==> config.mk <==
export PLATFORM = asap7
export DESIGN_NAME = carry_chain_counter
export DESIGN_NICKNAME = d
export VERILOG_FILES = /design/src/rtl/carry_chain_counter_pkg.sv /design/src/rtl/adder_carry.sv /design/src/rtl/carry_chain_incdec.sv /design/src/rtl/carry_chain_counter.sv
export SDC_FILE = /design/constraint.sdc
export NUM_CORES = 1
export LEC_CHECK = 0
export BUFFER_PORTS_ARGS = -buffer_cell BUFx2_ASAP7_75t_R
export CORE_AREA = 1 1 5.6 5.8
export CORNER = TC
export DETAILED_ROUTE_END_ITERATION = 8
export DIE_AREA = 0 0 6.6 6.8
export PLACE_DENSITY = 0.76
export RECOVER_POWER = 25
export SLEW_MARGIN = 20
export SYNTH_ARGS = -nofsm -noshare
export SYNTH_HDL_FRONTEND = slang
export SYNTH_SLANG_ARGS = --single-unit
export TNS_END_PERCENT = 5
==> constraint.sdc <==
# times in ps, capacitances in fF
create_clock -name C -period 640 [get_ports C]
set_clock_uncertainty 5 [all_clocks]
set_input_delay 128 -clock C [delete_from_list [all_inputs] [get_ports C]]
set_output_delay 128 -clock C [all_outputs]
set_load 10 [all_outputs]
==> src/rtl/carry_chain_counter_pkg.sv <==
// Shared definitions for the carry-chain counter.
// Boundary-mode encodings and control-priority decoding.
package carry_chain_counter_pkg;

    localparam bit SATURATE_WRAP = 1'b0;
    localparam bit SATURATE_HOLD = 1'b1;

    typedef enum logic [1:0] {
        OP_HOLD,
        OP_CLEAR,
        OP_LOAD,
        OP_COUNT
    } op_e;

    // Clear beats load beats count; lower-priority inputs are never looked at
    function automatic op_e decode_op(
        input logic clr,
        input logic l,
        input logic e
    );
        if (clr) begin
            return OP_CLEAR;
        end else if (l) begin
            return OP_LOAD;
        end else if (e) begin
            return OP_COUNT;
        end else begin
            return OP_HOLD;
        end
    endfunction

endpackage

==> src/rtl/adder_carry.sv <==
// Single carry-chain cell: propagate/generate full-adder slice.
// sumout = p ^ cin, cout = p ? cin : g.
module adder_carry (
    input  logic p,
    input  logic g,
    input  logic cin,
    output logic sumout,
    output logic cout
);

    assign sumout = p ^ cin;
    assign cout   = p ? cin : g;

endmodule

==> src/rtl/carry_chain_incdec.sv <==
// Ripple incrementer/decrementer built from adder_carry cells, LSB first.
// cout is the MSB carry; it marks all-ones going up and non-zero going down.
module carry_chain_incdec #(
    parameter int WIDTH = 8
) (
    input  logic             up,
    input  logic [WIDTH-1:0] q,
    output logic [WIDTH-1:0] sum,
    output logic             cout
);

    logic [WIDTH:0] carry;

    // Increment adds 1 through cin; decrement adds all-ones with cin=0
    assign carry[0] = up;

    for (genvar i = 0; i < WIDTH; i++) begin : g_bit
        adder_carry u_cell (
            .p      (up ? q[i] : ~q[i]),
            .g      (~up & q[i]),
            .cin    (carry[i]),
            .sumout (sum[i]),
            .cout   (carry[i+1])
        );
    end

    assign cout = carry[WIDTH];

endmodule

==> src/rtl/carry_chain_counter.sv <==
// Up/down counter mapped onto the carry chain, with load, clear,
// wrap/saturate boundary handling, terminal count and sticky overflow.
module carry_chain_counter
    import carry_chain_counter_pkg::*;
#(
    parameter int             WIDTH    = 8,
    parameter logic [WIDTH-1:0] RST_VAL = '0,
    parameter bit             SATURATE = SATURATE_WRAP
) (
    input  logic             C,
    input  logic             R,
    input  logic             CLR,
    input  logic             L,
    input  logic [WIDTH-1:0] D,
    input  logic             E,
    input  logic             UP,
    output logic [WIDTH-1:0] Q,
    output logic             TC,
    output logic             OV
);

    logic [WIDTH-1:0] sum;
    logic             cout;
    logic             boundary;
    op_e              op;

    carry_chain_incdec #(
        .WIDTH (WIDTH)
    ) u_incdec (
        .up   (UP),
        .q    (Q),
        .sum  (sum),
        .cout (cout)
    );

    assign boundary = UP ? cout : ~cout;
    assign op       = decode_op(CLR, L, E);
    assign TC       = (op == OP_COUNT) & boundary;

    always_ff @(posedge C or posedge R) begin
        if (R) begin
            Q  <= RST_VAL;
            OV <= 1'b0;
        end else begin
            unique case (op)
                OP_CLEAR: begin
                    Q  <= RST_VAL;
                    OV <= 1'b0;
                end
                OP_LOAD: begin
                    Q <= D;
                end
                OP_COUNT: begin
                    if (boundary) begin
                        OV <= 1'b1;
                    end
                    // The carry-chain sum already is the wrapped value
                    if (!(boundary && SATURATE == SATURATE_HOLD)) begin
                        Q <= sum;
                    end
                end
                OP_HOLD: begin
                end
            endcase
        end
    end

endmodule
; Word-level counts from Yosys, hierarchy flattened
; Index checks and enable logic that the tools add are counted.
[op_classes]
eq_ne = 4
reduce_logical = 3
bitwise_logic = 27
n_mux = 23
[op_table]
columns = cell, count
row1 = 8-bit case mux with 3 select lines, 1
row2 = 1-bit 2-to-1 mux, 18
row3 = 1-bit NOT, 10
row4 = 1-bit AND, 9
row5 = 1-bit bitwise XOR, 8
row6 = 2-bit 2-to-1 mux, 3
row7 = 2-bit equality test (second input constant), 2
row8 = 3-bit nonzero test, 1
row9 = 2-bit by 1-bit equality test with 1-bit output (second input constant), 1
row10 = 2-bit inequality test (second input constant), 1
row11 = 1-bit case mux with 2 select lines, 1
row12 = 2-bit AND reduction, 1
row13 = 2-bit nonzero test, 1
[totals]
elab_cells = 59
ff_bits = 9
out_inout_bits = 10
input_bits = 14

; Longest topological paths before layout
; Gate-level depths: netlist of run 1.
[depth]
ltp_word = 14
mapped_depth = 15
ltp_nobuf = 15

; Hierarchy
; Synthesis of run 1 repeated with hierarchy kept, for this count alone.
[unflattened]
hier_cells = 119
hier_area_um2 = 14.551
[modules_own_cells]
columns = module, area_each_um2, seq_area_each_um2, cells_each, n_inst
row1 = carry_chain_counter, 8.427, 3.412, 69, 1
row2 = adder_carry, 0.394, 0.000, 4, 8
row3 = carry_chain_incdec, 2.974, 0.000, 18, 1

; Least setup slack after synthesis of run 1
; OpenSTA, ideal clock, no wires.
[synth_timing]
path_type = input to output
from = input UP
to = output TC
required_ps = 507.0
t_arrival_ps = 457.6
path_buffers = 0
path_slack_ps = 49.4
cell_stages = 14
path_cell_list = FAx1 -> INVx1 -> FAx1 -> INVx1 -> FAx1 -> INVx1 -> FAx1 -> INVx1 -> FAx1 -> INVx1 -> FAx1 -> OR3x1 -> AO21x1 -> NOR2x1
[synth_between]
elab_chain_cells = 13
word_cells_on_any_way = 28
classes_between = mux (17) / bitwise (11)
[synth_rtl]
columns = item, line
row1 = start: declaration, carry_chain_counter.sv:16  ; input logic UP,
row2 = 1-bit NOT, carry_chain_incdec.sv:20  ; .g (~up & q[i]),
row3 = 1-bit AND, carry_chain_incdec.sv:20
row4 = 1-bit 2-to-1 mux (8 in series), adder_carry.sv:12  ; assign cout = p ? cin : g;
row5 = 1-bit NOT, carry_chain_counter.sv:36  ; assign boundary = UP ? cout : ~cout;
row6 = 1-bit 2-to-1 mux *, carry_chain_counter.sv:36
row7 = 1-bit AND *, carry_chain_counter.sv:38  ; assign TC = (op == OP_COUNT) & boundary;
row8 = end: declaration, carry_chain_counter.sv:18  ; output logic TC,
; Mark *: on every way between the ends. The rest lies on a longest branch, timed or not.

; Worst setup path in the final report of run 1
; Same ends and word-level chain as after synthesis.

==> results of run 1 <==
how the worst min path moves through the flow:
stage | from | to | slack [ps] | cells after the start
2_1_floorplan | OV | OV | 51 | 1
3_3_place_gp | OV | OV | 53 | 1
3_5_place_dp | OV | OV | 54 | 1
4_1_cts | OV | OV | 53 | 1
5_1_grt | OV | OV | 56 | 1
6_report | OV | OV | 54 | 1
synthesized netlist by cell type:
cell type,n
OR4x1,1
AND2x4,1
BUFx6f,1
XNOR2x1,1
OR3x1,7
AOI21x1,1
INVx1,16
AO21x1,3
AND3x2,1
XNOR2x2,2
NAND3x1,1
AND2x2,7
TIEHIx1,1
OA21x2,1
BUFx12f,1
OA211x2,6
FAx1,6
INVx2,1
NOR2x1,7
DFFASRHQNx1,9
NAND2x1,1
worst reg2reg max path, stage by stage (launching register included):
cell         delay, ps
DFFASRHQNx1         77
FAx1                35
INVx1               19
FAx1                23
INVx1               19
FAx1                24
INVx1               19
FAx1                23
INVx1               18
FAx1                23
INVx1               20
FAx1                41
BUFx3               30
BUFx3               17
XNOR2x1             21
XNOR2x2             26
AO21x1              19
AND3x2              28
state kept, by name, summed over array words and instances, names as in the netlist:
signal,flops
OV,1
Q,8
metal layers:
layer / GRT usage, % / share of wire [%] / up-vias / wire, um
M1: - / - / 282 / -
M2: 11.0 / 29 / 383 / 56
M3: 12.3 / 50 / 59 / 95
M4: 3.05 / 13 / 18 / 25
M5: 3.52 / 6.8 / 0 / 13
M6: 0 / 0 / 0 / 0
M7: 0 / 0 / - / 0
cell families (layout without fill, tap and decap cells):
logic type                 after synthesis  count (layout)  synth area share (%)
and+or+nand+nor                         26              26                  24.5
buffers and inverters                   19              47                  11.7
AOI/OAI and AO/OA                       11              11                  11.9
DFF                                      9               9                  34.3
adders and majority gates                6               6                  12.3
xor gates and xnor gates                 3               3                  4.98
other                                    1               9                 0.439
area by class of cell:
| type | count | area (sq um) | share of cell area (%) |
|---|---|---|---|
| clock buffer | 4 | 0.292 | 2.20 |
| inverter | 17 | 0.758 | 5.71 |
| multi-input combinational | 46 | 5.34 | 40.2 |
| sequential | 9 | 3.41 | 25.7 |
| tap | 34 | 0.991 | 7.47 |
| tie | 9 | 0.394 | 2.97 |
| timing repair buffer | 26 | 2.08 | 15.7 |
metrics by stage:
step | setup TNS [ps] | cell area, sq um | instances | worst slack, ps
after floorplan | 0 | 10.3 | 83 | 49.4
after CTS | 0 | 13.0 | 144 | 3.56
after global placement | 0 | 12.7 | 140 | 15.2
after global routing | -0.439 | 13.3 | 145 | -0.439
after detailed placement | 0 | 12.7 | 140 | 5.18
final | 0 | 13.3 | 145 | 19.3
what timing repair did:
| item | in CTS | in global routing |
|---|---|---|
| resized for setup | 0 | 6 |
| setup buffers | 0 | 1 |
| endpoints found under the setup margin | 0 | 1 |
power groups by stage:
stage	sequential (W)	clock, W	combinational [W]
3_5_place_dp	0.0000157	0	0.0000243
4_1_cts	0.0000154	0.0000126	0.0000243
5_1_grt	0.0000155	0.0000135	0.0000259
6_report	0.0000153	0.0000126	0.0000248
2_1_floorplan	0.0000155	0	0.0000197
3_3_place_gp	0.0000156	0	0.0000239
==> run_results.csv, run 1 <==
group,metric,value,unit
setup_path,r2r-start,"Q[1]",
setup_path,crit_path_top_delay_cell,"FAx1",
synth,netlist_top_cells_area,"DFFASRHQNx1 (34%), FAx1 (12%), INVx1 (7.0%), OA211x2 (7.0%), AND2x2 (6.1%)",
setup_path,critPathRequiredTime,507,ps
floorplan,core-area,20.8,sq um
run,maxCapViolCount,0,
sta,max_freq,1610,MHz
power,power_density,3980,mW/mm^2
route,first_iter_violations,7,
clock_tree,cts_root_buf,"BUFx2",
setup_path,cp_num_cells,16,
sta,hold_viol,0,
cells_and_area,layout.nets,132,
setup_path,endpoint,"TC",
floorplan,io_pins,24,
clock_tree,clock_sinks,9,
synth,ys_warn_count,1,
cells_and_area,mostFrequentLayoutCell,"BUFx2",
floorplan,die_height,6.80,um
sta,fin_crit,621,ps
setup_path,crit_type,"input pin to output port",
synth,synth_top_area_cell,"DFFASRHQNx1",
clock_tree,cts_tree,"done",
power,swShare,41.4,%
power,p_total,0.0000528,W
synth,yosysSeqAreaShare,34.3,%
global_route,grt_max_degree,16,
synth,syn_inst,75,
setup_path,path_buf_inv,7,
placement,gp_congestion,0.484,
setup_path,max_stage_delay,41,ps
synth,netlist.area_leader.share,34.3,%
cells_and_area,diodes,0,
route,wirelength,191,um
cells_and_area,final_layout_size_suffix_gt1_share,44.1,%
clock_tree,clk_pin_slew_worst_paths,21,ps
setup_path,r2r_cells,17,
setup_path,cp-start-kind,"input pin",
synth,synth_seq_cells,9,
sta,fin_crit_sh,97.0,%
cells_and_area,syn_to_final_growth,33.2,%
route,num_vias,742,
clock_tree,cts-hold-fix-buffers,0,
clock_tree,htreeDepth,1,
setup_path,crit_family,"adder cells",
sta,setup_viol,0,
synth,synth.cell_area,9.96,sq um
worst_hold_path,worstHoldPathType,"flop to flop",
synth,synth_cell_types,21,
power,power.switching,0.0000219,W
cells_and_area,fillers,135,
route,antenna_left,0,
setup_path,crit_top_cell,"FAx1",
setup_path,cp_max_fo,3,
route,dr.pass1.iters,2,
power,p_clk_share,23.9,%
setup_path,endpoint_kind,"output port",
setup_path,r2r_slack,139,ps
route,viasPerCell,5.12,
setup_path,startpoint,"UP",
placement,dp_hpwl,151,um
cells_and_area,postLayoutCoreUtil,63.7,%
synth,syn-mean-instance-area,0.133,sq um
outcome,run_status,"finished clean",
route,wl_per_cell,1.32,um
cells_and_area,layout_common_cells,"BUFx2 (25), INVx1 (16), DFFASRHQNx1 (9), TIEHIx1 (9)",
power,p_leak,8.54,nW
floorplan,rows,17,
floorplan,dieArea,44.9,sq um
sta,slew_viol_final,0,
clock_tree,cts_made_buffers,3,
sta,worst_slew_pin_slew,79.6,ps
sta,relSlewSlack,75.1,%
route,route.detailed.drc,0,
power,p_int,0.0000309,W
global_route,grt.overflow.total,0,
global_route,grt_pass1_wl,322,um
global_route,grt_usage,6.05,%
setup_path,rr_endpoint,"Q[7]",
clock_tree,clk_latency,40,ps
clock_tree,clockBufferDepth,2,
power,combPwrFrac,47.0,%
placement,io_buffers,23,
floorplan,die_w,6.60,um
setup_path,arrival,488,ps
global_route,grt_pass1_vias,766,
setup_path,path_cells,"BUFx6f -> FAx1 -> INVx1 -> FAx1 -> INVx1 -> FAx1 -> INVx1 -> FAx1 -> INVx1 -> FAx1 -> INVx1 -> FAx1 -> OR3x1 -> AO21x1 -> NOR2x1 -> BUFx6f",
sta,hold_slack,53.7,ps
power,p_seq_share,29.1,%
floorplan,initial_utilization,47.8,%
power,ir_worst_vdd,1190,uV
Power figures use the tool's default switching activity.
==> inputs of run 2 (changes only) <==
==> constraint.sdc (replaced) <==
# times in ps, capacitances in fF
create_clock -name C -period 640 [get_ports C]
set_clock_uncertainty 5 [all_clocks]
set_input_delay 64 -clock C [delete_from_list [all_inputs] [get_ports C]]
set_output_delay 64 -clock C [all_outputs]
set_load 10 [all_outputs]
==> run_results.csv, run 2 (synthesized netlist as in run 1, its figures left out) <==
group,metric,value,unit
clock_tree,cts-hold-fix-buffers,0,
setup_path,arrival,487,ps
setup_path,endpoint_kind,"output port",
sta,setup_viol,0,
floorplan,core-area,20.8,sq um
global_route,grt_usage,5.60,%
cells_and_area,syn_to_final_growth,29.1,%
placement,dp_hpwl,142,um
clock_tree,clk_latency,39,ps
route,wirelength,176,um
route,first_iter_violations,16,
power,p_leak,7.80,nW
clock_tree,htreeDepth,1,
sta,relSlewSlack,73.0,%
clock_tree,clockBufferDepth,2,
placement,place_area,12.6,sq um
sta,rsz0062_at_grt,"false",
clock_tree,clk_pin_slew_worst_paths,19,ps
floorplan,die_height,6.80,um
route,viasPerCell,5.09,
sta,fin_crit_sh,86.9,%
floorplan,dieArea,44.9,sq um
outcome,run_status,"finished clean",
route,num_vias,723,
setup_path,cp-start-kind,"flop",
global_route,grt_pass1_vias,759,
cells_and_area,layout.nets,129,
clock_tree,cts_resized,0,
sta,max_freq,1800,MHz
clock_tree,cts_tree,"done",
global_route,grt_pass1_wl,307,um
cells_and_area,largest_reg_flops,8,
route,wl_m3,90,um
cells_and_area,final_area,12.9,sq um
clock_tree,cts_root_buf,"BUFx2",
floorplan,initial_utilization,47.8,%
sta,hold_viol,0,
floorplan,rows,17,
cells_and_area,diodes,0,
power,p_int,0.0000300,W
global_route,grt_use_m2,10.5,%
power,p_seq_share,29.9,%
power,power.switching,0.0000214,W
route,wl_m4,18,um
power,swShare,41.6,%
cells_and_area,final_layout_size_suffix_gt1_share,42.6,%
global_route,m3_usage,11.3,%
route,dr.pass1.iters,2,
cells_and_area,layout_common_cells,"BUFx2 (27), INVx1 (16), DFFASRHQNx1 (9), TIEHIx1 (9)",
cells_and_area,fillers,128,
global_route,grt.overflow.total,0,
sta,slew_viol_final,0,
cells_and_area,mostFrequentLayoutCell,"BUFx2",
clock_tree,cts_made_buffers,3,
setup_path,critPathRequiredTime,571,ps
cells_and_area,top_regs,"Q: 8 flops, OV: 1 flops",
worst_hold_path,worstHoldPathType,"input pin to flop",
route,route.detailed.drc,0,
sta,worst_slew_pin_slew,86.4,ps
setup_path,cp_max_fo,3,
setup_path,crit_type,"flop to output port",
clock_tree,postCtsSetupRepairBufs,0,
global_route,grt_max_degree,16,
sta,fin_crit,556,ps
floorplan,io_pins,24,
global_route,gr-max-usage-layer,"M3",
cells_and_area,top_register,"Q",
power,ir_worst_vdd,1220,uV
global_route,grtUsagem4,1.91,%
power,power_density,4000,mW/mm^2
placement,gp_congestion,0.477,
route,antenna_left,0,
power,combPwrFrac,45.8,%
power,p_clk_share,24.3,%
floorplan,die_w,6.60,um
placement,io_buffers,23,
route,wl_per_cell,1.24,um
sta,setup_tns,0,ps
clock_tree,clock_sinks,9,
route,wirelength_m2,54,um
sta,hold_slack,31.8,ps
run,maxCapViolCount,0,
-- run 2: changes by cell type in the layout (fill, tap and decap cells not counted) --
| cell | delta |
|---|---|
| BUFx6f | -2 |
| BUFx2 | +2 |
| BUFx3 | -3 |
-- run 2: layout make-up --
class | count | area (sq um) | area share (%)
Inverter | 17 | 0.758 | 5.90
Multi-Input combinational cell | 46 | 5.34 | 41.5
Tap cell | 34 | 0.991 | 7.71
Timing Repair Buffer | 23 | 1.68 | 13.0
Clock buffer | 4 | 0.292 | 2.27
Tie cell | 9 | 0.394 | 3.06
Sequential cell | 9 | 3.41 | 26.5
-- run 2: worst max-delay path, cell delays in order, from the launching register on --
cell,delay (ps)
DFFASRHQNx1,77
FAx1,33
INVx1,19
FAx1,23
INVx1,20
FAx1,24
INVx1,19
FAx1,23
INVx1,19
FAx1,23
INVx1,19
FAx1,47
OR3x1,28
AO21x1,25
NOR2x1,12
BUFx2,36
-- run 2: per-stage QoR --
stage / instances / power [W] / utilization (%) / worst slack (ps)
after floorplan: 83 / 0.0000352 / - / 157
after CTS: 142 / 0.0000517 / 61.8 / 81.7
after global placement: 138 / 0.0000390 / 60.4 / 99.0
after global routing: 142 / 0.0000535 / 61.8 / 58.1
final: 142 / 0.0000514 / 61.8 / 83.9
after detailed placement: 138 / 0.0000393 / 60.4 / 92.5
-- run 2: layer usage --
layer,share of wire (%),vias to the layer above
M1,-,275
M2,31,380
M3,51,52
M4,10,16
M5,7.4,0
M6,0,0
M7,0,-
-- run 2: power by group through the flow --
stage                clock, W  combinational (W)  sequential, W
finish              0.0000125          0.0000236      0.0000153
global route        0.0000134          0.0000246      0.0000155
CTS                 0.0000126          0.0000237      0.0000154
detailed placement          0          0.0000236      0.0000157
global placement            0          0.0000234      0.0000156
floorplan                   0          0.0000197      0.0000155
-- run 2: worst paths after layout --
| kind | from | end | slack [ps] | cells past startpoint |
|---|---|---|---|---|
| setup / recovery | Q[1] | TC | 84 | 15 |
| hold / removal | CLR | OV | 32 | 2 |
| setup reg to reg | Q[1] | Q[7] | 160 | 15 |
| hold reg to reg | OV | OV | 52 | 1 |
| max in group asynchronous | R | Q[4] | 578 | 2 |
| min in group asynchronous | R | Q[7] | 32 | 2 |
==> inputs of run 3 (changes only) <==
--- a/config.mk
+++ b/config.mk
@@ -6,10 +6,11 @@
 export NUM_CORES = 1
 export LEC_CHECK = 0
 export BUFFER_PORTS_ARGS = -buffer_cell BUFx2_ASAP7_75t_R
-export CORE_AREA = 1 1 5.6 5.8
+export CORE_AREA = 1 1 5.4 6
 export CORNER = TC
 export DETAILED_ROUTE_END_ITERATION = 8
-export DIE_AREA = 0 0 6.6 6.8
+export DIE_AREA = 0 0 6.4 7
+export GPL_TIMING_DRIVEN = 0
 export PLACE_DENSITY = 0.76
 export RECOVER_POWER = 25
 export SLEW_MARGIN = 20
==> run_results.csv, run 3 (synthesized netlist as in run 1, its figures left out) <==
group,metric,value,unit
outcome,run_status,"finished clean",
clock_tree,clock_sinks,9,
cells_and_area,final_layout_size_suffix_gt1_share,43.1,%
clock_tree,cts_tree,"done",
sta,slew_viol_final,0,
global_route,grt.overflow.total,0,
placement,io_buffers,22,
power,p_clk_share,23.6,%
setup_path,crit_type,"flop to output port",
floorplan,initial_utilization,46.8,%
sta,worst_slew_pin_slew,86.6,ps
clock_tree,cts-hold-fix-buffers,0,
route,wl_m3,96,um
cells_and_area,top_register,"Q",
cells_and_area,largest_reg_flops,8,
worst_hold_path,worstHoldPathType,"input pin to async pin",
route,first_iter_violations,13,
route,wl_per_cell,1.28,um
sta,rsz0062_at_grt,"false",
setup_path,cp-start-kind,"flop",
clock_tree,htreeDepth,1,
route,num_vias,756,
clock_tree,clk_pin_slew_worst_paths,19,ps
route,viasPerCell,5.21,
route,wirelength,185,um
power,power.switching,0.0000213,W
sta,relSlewSlack,72.9,%
route,dr.pass1.iters,2,
floorplan,io_pins,24,
power,combPwrFrac,46.9,%
cells_and_area,syn_to_final_growth,33.1,%
cells_and_area,layout_common_cells,"BUFx2 (26), INVx1 (16), DFFASRHQNx1 (9), TIEHIx1 (9)",
floorplan,core-area,21.3,sq um
cells_and_area,diodes,0,
sta,max_freq,1800,MHz
route,route.detailed.drc,0,
route,wl_m4,20,um
power,swShare,41.1,%
cells_and_area,fillers,133,
floorplan,dieArea,44.8,sq um
floorplan,die_w,6.40,um
cells_and_area,postLayoutCoreUtil,62.3,%
sta,setup_viol,0,
power,p_seq_share,29.5,%
global_route,grt_pass1_wl,312,um
global_route,grt_max_degree,11,
setup_path,r2r_cells,15,
power,p_int,0.0000306,W
clock_tree,cts_resized,0,
setup_path,endpoint_kind,"output port",
setup_path,r2r_slack,161,ps
floorplan,die_height,7,um
clock_tree,clockBufferDepth,2,
placement,dp_hpwl,149,um
power,p_leak,8.35,nW
clock_tree,clk_latency,39,ps
power,power_density,3920,mW/mm^2
cells_and_area,mostFrequentLayoutCell,"BUFx2",
global_route,grt_usage,5.71,%
placement,gp_congestion,0.467,
route,wirelength_m2,51,um
cells_and_area,top_regs,"Q: 8 flops, OV: 1 flops",
global_route,grt_pass1_vias,755,
clock_tree,postCtsSetupRepairBufs,0,
sta,hold_viol,0,
clock_tree,cts_made_buffers,3,
power,ir_worst_vdd,1200,uV
cells_and_area,layout.nets,130,
sta,fin_crit,556,ps
floorplan,rows,18,
clock_tree,cts_root_buf,"BUFx2",
run,maxCapViolCount,0,
sta,setup_tns,0,ps
sta,fin_crit_sh,86.9,%
setup_path,arrival,487,ps
setup_path,critPathRequiredTime,571,ps
route,antenna_left,0,
setup_path,cp_max_fo,3,
==> run 3: cell count changes in the layout (fill, tap and decap cells not counted) <==
cell,change
BUFx2,-1
BUFx6f,+1
BUFx12f,+1
==> run 3: area by class of cell <==
class | count | area [sq um] | area share (%)
Clock buffer | 4 | 0.292 | 2.20
Multi-Input combinational cell | 46 | 5.34 | 40.3
Inverter | 17 | 0.758 | 5.72
Timing Repair Buffer | 22 | 1.60 | 12.1
Sequential cell | 9 | 3.41 | 25.7
Buffer | 2 | 0.408 | 3.08
Tap cell | 36 | 1.05 | 7.92
Tie cell | 9 | 0.394 | 2.97
==> run 3: final timing paths <==
kind / start / to
setup / recovery: Q[1] / TC
hold / removal: R / OV
setup reg to reg: Q[1] / Q[7]
hold reg to reg: OV / OV
max in group asynchronous: R / Q[3]
min in group C: CLR / OV
==> run 3: power by group through the flow <==
stage           logic, W  registers, W  clock network [W]
3_3_place_gp   0.0000241     0.0000156                  0
2_1_floorplan  0.0000197     0.0000155                  0
4_1_cts        0.0000244     0.0000153          0.0000126
3_5_place_dp   0.0000244     0.0000156                  0
6_report       0.0000243     0.0000153          0.0000123
5_1_grt        0.0000252     0.0000155          0.0000135
==> run 3: metal layers <==
layer / vias up / share of wire, % / GRT usage, %
M1: 277 / - / -
M2: 400 / 28 / 10.1
M3: 58 / 52 / 11.4
M4: 21 / 11 / 2.04
M5: 0 / 9.7 / 4.57
M6: 0 / 0 / 0
M7: - / 0 / 0
==> run 3: worst max-delay path: stages, from the launching register on <==
cell	delay [ps]
DFFASRHQNx1	76
FAx1	33
INVx1	19
FAx1	24
INVx1	19
FAx1	23
INVx1	19
FAx1	23
INVx1	19
FAx1	24
INVx1	19
FAx1	46
OR3x1	29
AO21x1	25
NOR2x1	12
BUFx2	36
==> run 3: through the flow <==
stage	power (W)	hold slack (ps)	setup slack [ps]	area [sq um]	instances
floorplan	0.0000352	50.7	157	10.3	83
global route	0.0000541	30.2	64.7	13.3	145
detailed placement	0.0000400	57.3	92.1	13.0	141
finish	0.0000519	32.0	84.1	13.3	145
CTS	0.0000524	31.7	83.9	13.3	145
global placement	0.0000397	52.3	94.2	13.0	141
